## src/rtl/ariscv_ctrl_pkg.sv

```systemverilog
// Shared constants, types and ring-index helper for the clocked async control-path token ring.
package ariscv_ctrl_pkg;

  localparam int DELAY_W_DEF = 4;

  typedef logic [DELAY_W_DEF-1:0] delay_t;

  function automatic int idx_next(input int k, input int n);
    return (k + 1) % n;
  endfunction

endpackage

```

## src/rtl/ariscv_ctrl_stage.sv

```systemverilog
// One half-buffer ring stage: full flag, hold-delay down-counter and a one-cycle arrival pulse.
module ariscv_ctrl_stage
  import ariscv_ctrl_pkg::*;
#(
  parameter int DELAY_W   = DELAY_W_DEF,
  parameter bit INIT_FULL = 1'b0
) (
  input  logic               clk,
  input  logic               rst_async_n,
  input  logic               en_i,
  input  logic               in_valid_i,
  input  logic               next_full_i,
  input  logic [DELAY_W-1:0] delay_i,
  output logic               full_o,
  output logic               aclk_o,
  output logic               send_o
);

  logic               full_q, full_d;
  logic               aclk_q, aclk_d;
  logic [DELAY_W-1:0] cnt_q, cnt_d;

  // Successor occupancy is the pre-edge value, so a stage vacated on this
  // edge is never refilled on the same edge.
  assign send_o = en_i & full_q & (cnt_q == '0) & ~next_full_i;
  assign full_o = full_q;
  assign aclk_o = aclk_q & en_i;

  always_comb begin
    // NOTE: every _d gets a default before any branch, so no path can infer a latch.
    full_d = full_q;
    cnt_d  = cnt_q;
    aclk_d = 1'b0;
    if (in_valid_i) begin
      full_d = 1'b1;
      cnt_d  = delay_i;
      aclk_d = 1'b1;
    end else if (send_o) begin
      full_d = 1'b0;
    end else if (en_i && full_q && (cnt_q != '0)) begin
      cnt_d = cnt_q - 1'b1;
    end
  end

  // NOTE: state registers use non-blocking assignments and take the async reset;
  // blocking here would create ordering races between stages.
  always_ff @(posedge clk or negedge rst_async_n) begin
    if (!rst_async_n) begin
      full_q <= INIT_FULL;
      cnt_q  <= '0;
      aclk_q <= 1'b0;
    end else begin
      full_q <= full_d;
      cnt_q  <= cnt_d;
      aclk_q <= aclk_d;
    end
  end

endmodule

```

## src/rtl/ariscv_ctrl_ring.sv

```systemverilog
// Closed ring of NUM_STAGES half-buffer stages carrying TOKENS tokens with programmable link delays.
// Optional lap counter on stage 0 arrivals: define ARISCV_CTRL_LAP_CNT_EN to add o_laps.
module ariscv_ctrl_ring
  import ariscv_ctrl_pkg::*;
#(
  parameter int NUM_STAGES = 6,
  parameter int TOKENS     = 1,
  parameter int DELAY_W    = DELAY_W_DEF
) (
  input  logic                          clk,
  input  logic                          rst_async_n,
  input  logic                          i_en,
  input  logic [NUM_STAGES*DELAY_W-1:0] i_delay,
  output logic [NUM_STAGES-1:0]         o_aclk,
  output logic [NUM_STAGES-1:0]         o_full
`ifdef ARISCV_CTRL_LAP_CNT_EN
  ,
  output logic [31:0]                   o_laps
`endif
);

  logic [NUM_STAGES-1:0] send;

  if (NUM_STAGES < 2 || TOKENS < 1 || TOKENS >= NUM_STAGES) begin : g_bad_params
    $error("ariscv_ctrl_ring: need NUM_STAGES>=2 and 1<=TOKENS<NUM_STAGES");
  end

  // Stage k receives from its predecessor and watches its successor's occupancy.
  for (genvar k = 0; k < NUM_STAGES; k++) begin : g_stage
    localparam int NXT = idx_next(k, NUM_STAGES);
    localparam int PRV = (k + NUM_STAGES - 1) % NUM_STAGES;

    ariscv_ctrl_stage #(
      .DELAY_W  (DELAY_W),
      .INIT_FULL(k < TOKENS)
    ) u_stage (
      .clk        (clk),
      .rst_async_n(rst_async_n),
      .en_i       (i_en),
      .in_valid_i (send[PRV]),
      .next_full_i(o_full[NXT]),
      .delay_i    (i_delay[k*DELAY_W +: DELAY_W]),
      .full_o     (o_full[k]),
      .aclk_o     (o_aclk[k]),
      .send_o     (send[k])
    );
  end

`ifdef ARISCV_CTRL_LAP_CNT_EN
  logic [31:0] laps_q;

  always_ff @(posedge clk or negedge rst_async_n) begin
    if (!rst_async_n)   laps_q <= '0;
    else if (o_aclk[0]) laps_q <= laps_q + 32'd1;
  end

  assign o_laps = laps_q;
`endif

  // Tokens are neither created nor destroyed by any transfer.
  a_token_count : assert property (@(posedge clk) disable iff (!rst_async_n)
                                   $countones(o_full) == TOKENS)
    else $error("ariscv_ctrl_ring: token count changed");

endmodule

```

## config.mk

```make
export PLATFORM = asap7
export DESIGN_NAME = ariscv_ctrl_ring
export DESIGN_NICKNAME = d
export VERILOG_FILES = /design/src/rtl/ariscv_ctrl_pkg.sv /design/src/rtl/ariscv_ctrl_stage.sv /design/src/rtl/ariscv_ctrl_ring.sv
export SDC_FILE = /design/constraint.sdc
export NUM_CORES = 1
export LEC_CHECK = 0
export BUFFER_PORTS_ARGS = -buffer_cell BUFx2_ASAP7_75t_R
export CORE_MARGIN = 1
export CORE_UTILIZATION = 30
export CORNER = TC
export DETAILED_ROUTE_END_ITERATION = 10
export PLACE_DENSITY = 0.53
export SLEW_MARGIN = 10
export SYNTH_ARGS = -nofsm -noshare
export SYNTH_HDL_FRONTEND = slang
export SYNTH_HIERARCHICAL = 1
export SYNTH_MINIMUM_KEEP_SIZE = 0
export SYNTH_SLANG_ARGS = --single-unit
```

## constraint.sdc

```tcl
# times in ps, capacitances in fF
create_clock -name clk -period 545 [get_ports clk]
set_input_delay 27.25 -clock clk [delete_from_list [all_inputs] [get_ports clk]]
set_output_delay 27.25 -clock clk [all_outputs]
set_load 1 [all_outputs]
```

### Word-level counts from Yosys, hierarchy flattened

Cells that the tools add are included.

| word-level totals | value |
|---|---|
| register bits | 36 |
| input bits | 27 |
| output and inout bits | 12 |
| logic and storage cells | 138 |

| operators by class | value |
|---|---|
| add/sub/neg operators | 6 |
| eq/ne operators | 6 |
| multiplexer cells | 36 |
| bitwise logic cells | 30 |
| reductions and logical operators | 42 |

Operator list:

| kind | number |
|---|---|
| $mux 4 | 18 |
| $and 1x1->1 | 24 |
| $logic_not 4->1 | 6 |
| $reduce_bool 2->1 | 12 |
| $reduce_bool 4->1 | 6 |
| $sub 4x1->4 const B | 6 |
| $mux 1 | 18 |
| $logic_and 1x1->1 | 12 |
| $reduce_and 2->1 | 6 |
| $ne 2x2->1 const B | 4 |
| $not 1->1 | 6 |
| $ne 2x1->1 const B | 2 |

### Longest topological paths before layout

Gate-level depths: netlist (run 1).

| logic depth | value |
|---|---|
| word-level depth | 5 |
| gate-level depth with buffers | 7 |

### Modules after synthesis

Netlist (run 1), hierarchy kept.

Modules (own cells, without submodules):

| module | times used | cells each | area each (µm²) | seq. area each (µm²) |
|---|---|---|---|---|
| ariscv_ctrl_stage | 6 | 33 | 5.176 | 2.274 |

### Worst setup path before layout (run 1)

Ideal clock, no wire load.

| timing | value |
|---|---|
| path kind | register to register |
| start point | register g_stage[5].u_stage.full_q |
| end point | register g_stage[0].u_stage.cnt_q[1] |
| library setup time | 8.6 ps |
| data arrival time | 270.9 ps |
| path slack | 265.5 ps |
| stages on the path, launching flop included | 8 |
| buffers on the path | 1 |
| cell sequence | DFFASRHQNx1 -> INVx4 -> AND2x4 -> AND5x2 -> BUFx3 -> INVx1 -> OA211x2 -> AO221x2 |

| between the ends | value |
|---|---|
| longest elaborated chain between the ends | 5 |
| elaborated cells on any way between the ends | 7 |
| classes of those cells | eq/ne: 1; mux: 1; bitwise: 3; reduce/logical: 2 |

Ends and longest elaborated chain:

| element | line | RTL |
|---|---|---|
| start: declaration | ariscv_ctrl_stage.sv:19 | `logic full_q, full_d;` |
| start signal: assignment | ariscv_ctrl_stage.sv:53 | `full_q <= full_d;` |
| $and 1x1->1 (*) (3 in series) | ariscv_ctrl_stage.sv:25 | `assign send_o = en_i & full_q & (cnt_q == '0) & ~next_full_i;` |
| net send[5] | ariscv_ctrl_ring.sv:22 | `logic [NUM_STAGES-1:0] send;` |
| $ne 2x1->1 (no source line) or $reduce_bool 2->1 (tied branches) | -- |  |
| $reduce_and 2->1 (no source line) | -- |  |
| end signal: assignment | ariscv_ctrl_stage.sv:54 | `cnt_q <= cnt_d;` |
| end: declaration | ariscv_ctrl_stage.sv:21 | `logic [DELAY_W-1:0] cnt_q, cnt_d;` |

Mark *: on every way through the listed nets, which the timed path passes. The rest lies on a longest branch.
A chain may end at the register's enable or synchronous reset.

### Worst setup path after layout (run 1)

| timing | value |
|---|---|
| start point | register g_stage[3].u_stage.full_q |
| end point | register g_stage[4].u_stage.cnt_q[1] |

| between the ends | value |
|---|---|
| longest elaborated chain between the ends | 5 |
| elaborated cells on any way between the ends | 7 |
| classes of those cells | eq/ne: 1; mux: 1; bitwise: 3; reduce/logical: 2 |

Ends and longest elaborated chain:

| element | line |
|---|---|
| start: declaration | ariscv_ctrl_stage.sv:19 |
| start signal: assignment | ariscv_ctrl_stage.sv:53 |
| $and 1x1->1 (*) (3 in series) | ariscv_ctrl_stage.sv:25 |
| net send[3] | ariscv_ctrl_ring.sv:22 |
| $ne 2x2->1 (no source line) or $reduce_bool 2->1 (tied branches) | -- |
| $reduce_and 2->1 (no source line) | -- |
| end signal: assignment | ariscv_ctrl_stage.sv:54 |
| end: declaration | ariscv_ctrl_stage.sv:21 |

Marks and branches as above.

==> summary.md, run 1 <==
| Metric | Value |
|---|---|
| Num ports | 39 |
| Share of post-route cells with drive strength above 1 | 42.3% |
| Area Growth Syn to Fin | 26.3% |
| Port bufs | 38 |
| Final GP Congestion | 0.514 |
| Synthesized instance count | around 200 |
| Core area | 101 um2 |
| Leak Pwr | 26.0 nW |
| Reg clk slew, reported paths | 35 ps |
| Final-stage net count | 318 |
| Largest fanout on the critical path | 10 |
| Final Max Tran Viols | 0 |
| DRT Pass-1 Iters | 4 |
| CTS Buf Count | 5 |
| Skew-Pair Late Insertion Delay | between 50 and 60 ps |
| Mapped cell area | 31.1 um2 |
| WL final | 580 um |
| Antenna Cells | 0 |
| Overall Power | 215 uW |
| ANT nets after route | 0 |
| Vias in the first global route | 2115 |
| Avg Vias per Cell | 5.96 |
| Worst setup EP type | register |
| Fmax achieved | around 3400 MHz |
| Sequential-to-total area share from yosys stat | 43.9% |
| Worst path required time | 593 ps |
| GRT Overall Usage | 4.99% |
| Share of the synthesized area in the top cell type | between 40% and 50% |
| Initial core utilization | 30.8% |
| Final cell count without fillers | 365 |
| Yosys warns | 38 |
| Average cell area after synthesis | 0.157 um2 |
| First-pass GRT wire length | 970 um |
| Slew margin rel. | 48.3% |
| CTS root buf | BUFx2 |
| Largest net degree at the start of global routing | 37 |
| CTS resizes | 0 |
| Fin crit share | 53.9% |
| Multi-input logic area | 14.8 um2 |
| Kind of critical path | reg -> reg |
| Post-route worst setup slack | 251 ps |
| Tightest Pin Transition | ~170 ps |
| Hold WC Path Type | in -> async |
| HPWL Detailed | 433 um |
| Die footprint | 148 um2 |
| Status | complete, no violations |
| R2R cell count | 6 |
| Critical Path AT | 342 ps |
| Die Y | 12.2 um |
| Initial DRC Count | 105 |
| Vias | 2174 |
| Synth cell types | 18 |
| #FFs+latches synth | 36 |
| Std cell rows | 37 |
| TritonCTS clock tree | done |
| Filler cells | between 500 and 600 |
| Endpoints failing hold | 0 |
| Remaining global-route overflow | 0 |
| Setup tns final | 0 ps |
| FF-to-FF setup slack | 251 ps |
| Place WS | 257 ps |
| Leading area contributor after synthesis | DFFASRHQNx1 |
| Pwr Density | 5470 mW/mm2 |
| Chip Width | 12.2 um |
| Startpoint types | register |
| Bufs on Longest Clock Path | 2 |
| RSZ-0062 raised after global routing | no |
| FF+latch area | around 14 um2 |
| # clock sinks | 36 |
| Main area contributors after synthesis | DFFASRHQNx1, AOI211x1, AO221x2, AND5x2, NOR2x1 |
| Routed len/inst | approximately 1.6 um |
| Max Cap Viol | 0 |
| DRC Markers | 0 |
| Cells after DPL | 334 |
| Final period demand of the worst path | 294 ps |
| Peak supply drop | 1.62 mV |
| Skew final | 5.33 ps |
| H-tree depth | 2 |
| Setup-failing EPs final | 0 |
[logic make-up (layout without fill, tap and decap cells)]
family | count (synthesis) | in the layout | share of synthesized area [%]
compound gates | 54 | 54 | 25.1
buf+inv | 42 | 105 | 7.61
flops | 36 | 36 | 43.9
other cells | 6 | 36 | 0.845
simple gates | 60 | 60 | 22.5
[path summary, 6_finish.rpt]
path	from	endpoint
min in group clk	i_delay[15]	g_stage[3].u_stage/cnt_q[3]
hold / removal	rst_async_n	g_stage[4].u_stage/full_o
setup reg to reg	g_stage[3].u_stage/full_o	g_stage[4].u_stage/cnt_q[1]
hold reg to reg	g_stage[2].u_stage/full_o	g_stage[2].u_stage/full_o
max in group asynchronous	rst_async_n	g_stage[0].u_stage/full_o
setup / recovery	g_stage[3].u_stage/full_o	g_stage[4].u_stage/cnt_q[1]
[power breakdown]
part	leakage [nW]	switching, mW	internal (mW)
logic	19.5	0.0339	0.0438
clock network	0.819	0.0255	0.0216
registers	5.77	0.0161	0.0738
[state kept, by name, indices dropped and copies added (netlist names)]
register,count
g_stage.u_stage/cnt_q,24
g_stage.u_stage/aclk_q,6
g_stage.u_stage/full_o,6
[cell usage in the layout (no fill, tap or decap), types with 12 or more instances in the layout]
cell type	count
OA211x2	12
NOR2x1	18
NAND2x1	12
INVx1	30
AOI211x1	12
TIEHIx1	36
BUFx2	67
DFFASRHQNx1	36
AO221x2	12
[cell usage after synthesis (all sizes together)]
cell type  count
AO22           6
OR4            6
AND3           6
AND5           6
BUF            6
OAI21          6
NAND2         12
AO221         18
NOR2          18
AND2          12
TIEHI          6
OA211         12
INV           36
AOI211        12
DFFASRHQN     36
[critical path, cell delays in order (launching register included)]
cell and delay (ps):
DFFASRHQNx1 86, INVx4 16, AND2x4 24, AND5x2 57, INVx1 27, OA211x2 44, AO221x2 35
[layout make-up]
cell class | count | area share (%)
inverters | 36 | 4.68
flip-flops and latches | 36 | 34.8
multi-input cells | 114 | 37.7
clock buffers | 7 | 1.82
tie cells | 36 | 4.01
well taps | 74 | 5.50
repair buffers | 62 | 11.5
[per-stage QoR]
stage | hold slack [ps] | utilization, % | area (um2)
final | 0.324 | 38.9 | 39.2
after global routing | 1.71 | 38.9 | 39.2
after CTS | 0.0836 | 38.7 | 39.1
after detailed placement | 52.8 | 36.5 | 36.8
after global placement | 52.1 | 36.5 | 36.8
after floorplan | 0.582 | - | 32.4
[routing by layer]
layer,wire [um],GRT usage (%),vias up,part of all wire (%)
M7,0,0,-,0
M6,0,0,0,0
M5,19,1.41,0,3.3
M4,40,2.03,22,6.9
M3,259,9.24,81,45
M2,261,11.9,1221,45
M1,-,-,850,-
[what timing repair did]
| item | 4_1_cts | 5_1_grt |
|---|---|---|
| hold buffers | 22 | 2 |
| setup buffers | 0 | 0 |
| endpoints found under the hold margin | 22 | 2 |
(Power assumes the default switching activity.)
==> run 2: changes to the inputs <==
Settings changed: PLACE_DENSITY 0.53 to 0.54.
Clock period 545 ps to 268 ps, I/O delays scaled along.
==> run 2 against run 1 <==
Compared with the run above:
- global-route usage grew 0.23 points
- sequential cell count unchanged
- via count rose by 6.1%
- utilization is 2.8 points higher
- die area unchanged
- power is 100% higher
- non-clock buffer count rose by 39
- combinational power rose to 2.5 times the previous value
- cell count grew 10%
==> summary.md, run 2 (same netlist as run 1, synthesis figures left out) <==
| Metric | Value |
|---|---|
| Status | complete, no violations |
| CTS root buf | BUFx2 |
| Commonest cells after routing, fill and taps aside | BUFx2, DFFASRHQNx1, TIEHIx1, INVx1, BUFx3 |
| Final-stage net count | 357 (+12%) |
| Place WS | 24.6 ps (-233 ps) |
| ANT nets after route | 0 (unchanged) |
| Biggest register | g_stage.u_stage/cnt_q |
| Skew-Pair Late Insertion Delay | 51 ps (about the same) |
| CTS Buf Count | 5 (unchanged) |
| Clock power share | 15.4% (-6.6 points) |
| Power Internal | 277 uW (+99%) |
| TritonCTS clock tree | done |
| Initial DRC Count | 71 (-32%) |
| Bufs on Longest Clock Path | 2 (unchanged) |
| Routed len/inst | 1.50 um (-5.8%) |
| RSZ-0062 raised after global routing | no |
| CTS resizes | 0 (unchanged) |
| Cts hold-fix bufs | 36 (+64%) |
| Reg clk slew, reported paths | 31 ps (-4 ps) |
| Peak supply drop | 2.69 mV (+66%) |
| H-tree depth | 2 (unchanged) |
| Vias | 2306 (+6.1%) |
| Fmax achieved | 4020 MHz (+18%) |
| Area Growth Syn to Fin | 35.5% |
| Kind of critical path | reg -> reg |
| Std cell rows | 37 (unchanged) |
| M4 WL | 46 um (+15%) |
| Hold WC Path Type | in -> reg |
| DR WL M3 | 283 um (+9.3%) |
| Most common cell after layout, fill and taps aside | BUFx2 |
| Initial core utilization | 30.8% (unchanged) |
| Largest net degree at the start of global routing | 24 (-35%) |
| Core area | 101 um2 (unchanged) |
| WL M2 | 254 um (-2.7%) |
| # clock sinks | 36 (unchanged) |
| Fin crit share | 92.8% (+39 points) |
| Final cell count without fillers | 402 (+10%) |
| Share of post-route cells with drive strength above 1 | 50.6% (+8.3 points) |
| Cells after DPL | 353 (+5.7%) |
| Number of flip-flops in the largest register | 24 (unchanged) |
| Largest fanout on the critical path | 5 (-5) |
| DRC Markers | 0 (unchanged) |
| Psw | 153 uW (+100%) |
| Avg Vias per Cell | 5.74 (-3.7%) |
| Num ports | 39 (unchanged) |
| Vias in the first global route | 2259 (+6.8%) |
| Leak Pwr | 30.4 nW (+17%) |
| Startpoint types | register |
| Max Cap Viol | 0 (unchanged) |
| Setup tns final | 0 ps (unchanged) |
| DRT Pass-1 Iters | 4 (unchanged) |
| Remaining global-route overflow | 0 (unchanged) |
| Final Max Tran Viols | 0 (unchanged) |
| Die footprint | 148 um2 (unchanged) |
| Combinational power share | 45.0% (+8.8 points) |
| Endpoints failing hold | 0 (unchanged) |
| Port bufs | 38 (unchanged) |
| Final period demand of the worst path | 249 ps (-45.0 ps) |
| R2R cell count | 6 (unchanged) |
| Chip Width | 12.2 um (unchanged) |
| Pwr Density | 10200 mW/mm2 (+87%) |
| Worst path required time | 314 ps (-280 ps) |
| Reg-to-Reg Start | g_stage[1].u_stage/full_o |
| Setup-failing EPs final | 0 (unchanged) |
| Slew margin rel. | 67.3% (+19 points) |
| Crit. Startpoint | g_stage[1].u_stage/full_o |
| Final GP Congestion | 0.510 (-0.80%) |
| Switching part of the total | 35.6% (+0.45 points) |
| GRT Overall Usage | 5.22% (+0.23 points) |
| Critical Path AT | 294 ps (-48 ps) |
| Reg2Reg Capture Point | g_stage[2].u_stage/cnt_q[1] |
| Antenna Cells | 0 (unchanged) |
| Tightest Pin Transition | 105 ps (-60.8 ps) |
| Sequential Power Share | 39.6% (-2.3 points) |
| Post-route worst setup slack | 19.2 ps (-232 ps) |
| Skew final | 5.08 ps (-0.256 ps) |
| Worst hold slack | 5.31 ps (+4.99 ps) |
| First-pass GRT wire length | 1010 um (+4.0%) |
| Post-CTS setup buffer count | 0 (unchanged) |
| WL final | 602 um (+3.8%) |
| HPWL Detailed | 455 um (+5.1%) |
| Worst setup EP type | register |
| Die Y | 12.2 um (unchanged) |
| Critical path destination | g_stage[2].u_stage/cnt_q[1] |
| FF-to-FF setup slack | 19 ps (-232 ps) |
-- run 2: cell types whose count changed in the layout (fill, tap and decap cells not counted), sizes merged --
cell,before,now
BUF,69,106
-- run 2: worst max-delay path: stages (launching register included) --
cell,delay [ps]
DFFASRHQNx1,77
INVx4,15
AND2x4,23
AND5x2,43
INVx2,13
OA211x2,38
AO221x2,34
-- run 2: cell type report --
cell class	instances	area, um2
clock buffers	5	0.365
inverters	36	1.92
repair buffers	101	7.64
well taps	74	2.16
multi-input cells	114	14.8
flip-flops and latches	36	13.6
tie cells	36	1.57
fillers	528	58.8
-- run 2: per-layer routing --
layer / global-route usage (%) / part of all wire, % / up-vias
M7: 0 / 0 / -
M6: 0 / 0 / 0
M5: 1.46 / 3.0 / 0
M4: 1.95 / 7.6 / 25
M3: 10.2 / 47 / 90
M2: 12.0 / 42 / 1265
M1: - / - / 926
-- run 2: how the worst min path moves through the flow --
stage,startpoint,to,slack (ps),cells after the start
after global routing,i_delay[17],g_stage[4].u_stage/cnt_q[1],0.2,3
final,i_delay[17],g_stage[4].u_stage/cnt_q[1],5,3
after detailed placement,rst_async_n,g_stage[4].u_stage/cnt_q[2],35,1
after CTS,i_delay[14],g_stage[3].u_stage/cnt_q[2],0.09,3
after floorplan,rst_async_n,g_stage[0].u_stage/full_o,-13,0
after global placement,rst_async_n,g_stage[4].u_stage/cnt_q[2],36,1
-- run 2: power groups by stage --
stage	logic (mW)	clock network, mW	registers, mW
after floorplan	0.132	0	0.183
after global placement	0.184	0	0.174
after detailed placement	0.182	0	0.175
after CTS	0.192	0.0691	0.171
after global routing	0.204	0.0739	0.172
final	0.194	0.0664	0.170
-- run 2: through the flow --
| stage | instance area (um2) | power, mW | utilization [%] |
|---|---|---|---|
| 2_1_floorplan | 32.8 | 0.315 | - |
| 6_report | 42.1 | 0.430 | 41.7 |
| 3_3_place_gp | 38.5 | 0.358 | 38.2 |
| 4_1_cts | 41.5 | 0.432 | 41.1 |
| 3_5_place_dp | 38.5 | 0.357 | 38.2 |
| 5_1_grt | 42.1 | 0.450 | 41.7 |
==> run 3: changes to the inputs <==
Settings changed: CORE_UTILIZATION 30 to 50, PLACE_DENSITY 0.54 to 0.79, SYNTH_HIERARCHICAL 1 to default, SYNTH_MINIMUM_KEEP_SIZE 0 to default.
==> run 3 against run 2 <==
Compared with the run above:
- critical path depth decreased by 3
- register-to-register slack improved by 2 ps
- utilization rose by 27 points
- via count shrank 1.2%
- power up 63%
- cell count is 9.0% lower
- first-iteration DRC count down 77%
- area after synthesis shrank 7.8%
- largest power group is now registers
- clock skew rose by 0.27 ps
- synthesized cell count unchanged
- setup slack better by 2.3 ps
==> summary.md, run 3 <==
| Metric | Value |
|---|---|
| Most common cell after layout, fill and taps aside | BUFx2 |
| Max Cap Viol | 0 (unchanged) |
| CTS Buf Count | 5 (unchanged) |
| TritonCTS clock tree | done |
| Power Internal | 432 uW (+56%) |
| Mapped cell area | 28.6 um2 (-7.8%) |
| Area Growth Syn to Fin | 31.2% |
| Worst setup EP type | register |
| GRT Overall Usage | 7.80% (+2.6 points) |
| Multi-input logic area | 12.0 um2 (-19%) |
| Final design utilization | 68.6% (+27 points) |
| Final cell count without fillers | 366 (-9.0%) |
| Leading area contributor after synthesis | DFFASRHQNx1 |
| Setup tns final | 0 ps (unchanged) |
| Startpoint types | register |
| Leak Pwr | 23.8 nW (-22%) |
| Largest net degree at the start of global routing | 37 (+54%) |
| H-tree depth | 2 (unchanged) |
| Fmax achieved | 4060 MHz (+0.93%) |
| FF+latch area | 13.6 um2 (unchanged) |
| Vias in the first global route | 2188 (-3.1%) |
| Post-CTS setup buffer count | 0 (unchanged) |
| Kind of critical path | reg -> reg |
| Compound-Gate Fraction of Synth Area | 25.3% (+0.24 points) |
| Routed len/inst | 1.42 um (-5.3%) |
| Synthesized instance count | 198 (unchanged) |
| Port bufs | 38 (unchanged) |
| Cells after DPL | 311 (-12%) |
| CTS root buf | BUFx2 |
| Critical Path AT | 280 ps (-14 ps) |
| Delay-heaviest family, CP | simple AND/OR/NAND/NOR gates |
| Share of post-route cells with drive strength above 1 | 36.2% (-14 points) |
| Final period demand of the worst path | 246 ps (-2.30 ps) |
| Xor/xnor share of the synthesized area | 0% (unchanged) |
| Filler cells | 287 (-46%) |
| Core area | 54.7 um2 (-46%) |
| Initial core utilization | 52.3% (+22 points) |
| Cells along the critical path | AND4x1 > AND4x1 > AO22x1 |
| Skew final | 5.35 ps (+0.272 ps) |
| Commonest cells post-synth | DFFASRHQNx1, AO21x1, INVx1 |
| Worst path required time | 302 ps (-12 ps) |
| Sequential Power Share | 45.3% (+5.7 points) |
| Remaining global-route overflow | 0 (unchanged) |
| Critical path destination | g_stage[2].u_stage.cnt_q[2] |
| Initial DRC Count | 16 (-77%) |
| Num ports | 39 (unchanged) |
| R2R cell count | 3 (-3) |
| Combinational power share | 42.0% (-3.0 points) |
| # clock sinks | 36 (unchanged) |
| Fin crit share | 92.0% (-0.86 points) |
| Hold WC Path Type | in -> async |
| Skew-Pair Late Insertion Delay | 52 ps (about the same) |
| Bufs on Longest Clock Path | 2 (unchanged) |
| Clock power share | 12.6% (-2.8 points) |
| Largest family of logic cells by synthesized area | compound AO/OA/AOI/OAI gates |
| FF-to-FF setup slack | 22 ps (+2 ps) |
| Synthesized-area fraction occupied by adder cells | 0% (unchanged) |
| CP Depth | 3 (-3) |
| ANT nets after route | 0 (unchanged) |
| Critical Path Most Common Cell | AND4x1 |
| #FFs+latches synth | 36 (unchanged) |
| Synth cell types | 25 (+7) |
| Reg2Reg Capture Point | g_stage[2].u_stage.cnt_q[2] |
| Tightest Pin Transition | 157 ps (+52.0 ps) |
| Endpoints failing hold | 0 (unchanged) |
| Ys flop type | DFFASRHQNx1 |
| Switching part of the total | 38.3% (+2.7 points) |
| Async S/R FF share, synth | 100% (unchanged) |
| Count leader, synth | DFFASRHQNx1 |
| Setup-failing EPs final | 0 (unchanged) |
| Average cell area after synthesis | 0.145 um2 (-7.8%) |
| Psw | 268 uW (+75%) |
| Largest fanout on the critical path | 10 (+5) |
| CP max-delay cell | DFFASRHQNx1 |
| DRT Pass-1 Iters | 3 (-1) |
| Share of the synthesized area in the top cell type | 47.7% (+3.7 points) |
| Reg-to-Reg Start | g_stage[1].u_stage.cnt_q[0] |
| Avg Vias per Cell | 6.22 (+8.5%) |
| WP buf/inv | 0 (-2) |
| Pwr Density | 18700 mW/mm2 (+83%) |
| Chip Width | 9.57 um (-21%) |
| Vias | 2278 (-1.2%) |
| Status | complete, no violations |
| Simple-gate area share of the yosys netlist | 16.4% (-6.1 points) |
| Commonest cells after routing, fill and taps aside | BUFx2, DFFASRHQNx1, TIEHIx1, AO21x1, INVx1 |
| Final Max Tran Viols | 0 (unchanged) |
| Main area contributors after synthesis | DFFASRHQNx1, AO21x1, AND4x1, AOI211x1, AOI21x1 |
| Antenna Cells | 0 (unchanged) |
| Reg clk slew, reported paths | 31 ps (about the same) |
| Die Y | 9.57 um (-21%) |
| Crit. Startpoint | g_stage[1].u_stage.cnt_q[0] |
| WL final | 519 um (-14%) |
| HPWL Detailed | 375 um (-18%) |
| Sequential-to-total area share from yosys stat | 47.7% (+3.7 points) |
| Std cell rows | 27 (-27%) |
| Slowest stage delay, CP | 75 ps (-2 ps) |
| First-pass GRT wire length | 914 um (-9.4%) |
| Biggest register | g_stage.u_stage.cnt_q |
| Final-stage net count | 338 (-5.3%) |
| Final GP Congestion | 0.567 (+11%) |
| Die footprint | 91.5 um2 (-38%) |
| RSZ-0062 raised after global routing | no |
| DRC Markers | 0 (unchanged) |
| Yosys warns | 1 (-97%) |
| Slew margin rel. | 51.1% (-16 points) |
| Overall Power | 701 uW (+63%) |
| Peak supply drop | 4.04 mV (+50%) |
| Number of flip-flops in the largest register | 24 (unchanged) |
## run 3: layout make-up
class,count,share of cell area [%]
clock buffer,8,1.82
inverter,30,3.96
multi-input combinational,112,31.8
sequential,36,36.3
tap,54,4.19
tie,36,4.19
timing repair buffer,90,17.7
## run 3: worst register-to-register path: cells and delay by family (launching register included)
family          cells  stage delay, ps
compound gates      1              44
simple gates        2             110
flops               1              75
## run 3: what timing repair did
item                                   CTS  global route
endpoints found under the hold margin   59             0
resized for setup                        0             0
hold buffers                            47             0
## run 3: worst min-delay path by stage
stage / from / to / slack, ps / depth (start not counted)
global placement: i_delay[2] / g_stage[0].u_stage.cnt_q[2] / 35 / 3
finish: rst_async_n / g_stage[0].u_stage.cnt_q[3] / 0.3 / 2
floorplan: rst_async_n / g_stage[0].u_stage.full_o / -13 / 0
global route: rst_async_n / g_stage[0].u_stage.cnt_q[3] / 2 / 2
CTS: rst_async_n / g_stage[0].u_stage.cnt_q[3] / 2 / 2
detailed placement: i_delay[2] / g_stage[0].u_stage.cnt_q[2] / 35 / 3
## run 3: power by group through the flow
stage                     Clock, mW  Sequential (mW)  Combinational [mW]
after floorplan                   0            0.317               0.238
after global placement            0            0.321               0.279
after detailed placement          0            0.322               0.281
after CTS                    0.0897            0.317               0.294
after global routing         0.0934            0.323               0.312
final                        0.0884            0.318               0.295
## run 3: logic make-up (layout without fill, tap and decap cells)
| family | count (synthesis) | in the layout |
|---|---|---|
| simple gates | 48 | 48 |
| buf+inv | 49 | 128 |
| other cells | 1 | 36 |
| compound gates | 64 | 64 |
| flops | 36 | 36 |
## run 3: routing by layer
layer	GRT usage, %	vias to the layer above	wire, um
M7	0	-	0
M6	0	0	0
M5	3.31	0	22
M4	2.62	28	53
M3	15.8	149	266
M2	16.4	1219	177
M1	-	882	-
## run 3: per-stage QoR
step | setup WS [ps] | instance area (um2) | hold slack, ps
3_5_place_dp | 28.6 | 33.4 | 34.9
5_1_grt | 15.4 | 37.6 | 1.68
6_report | 21.5 | 37.6 | 0.294
2_1_floorplan | 46.1 | 30.2 | -13.3
4_1_cts | 23.6 | 37.6 | 1.76
3_3_place_gp | 30.8 | 33.4 | 35.0
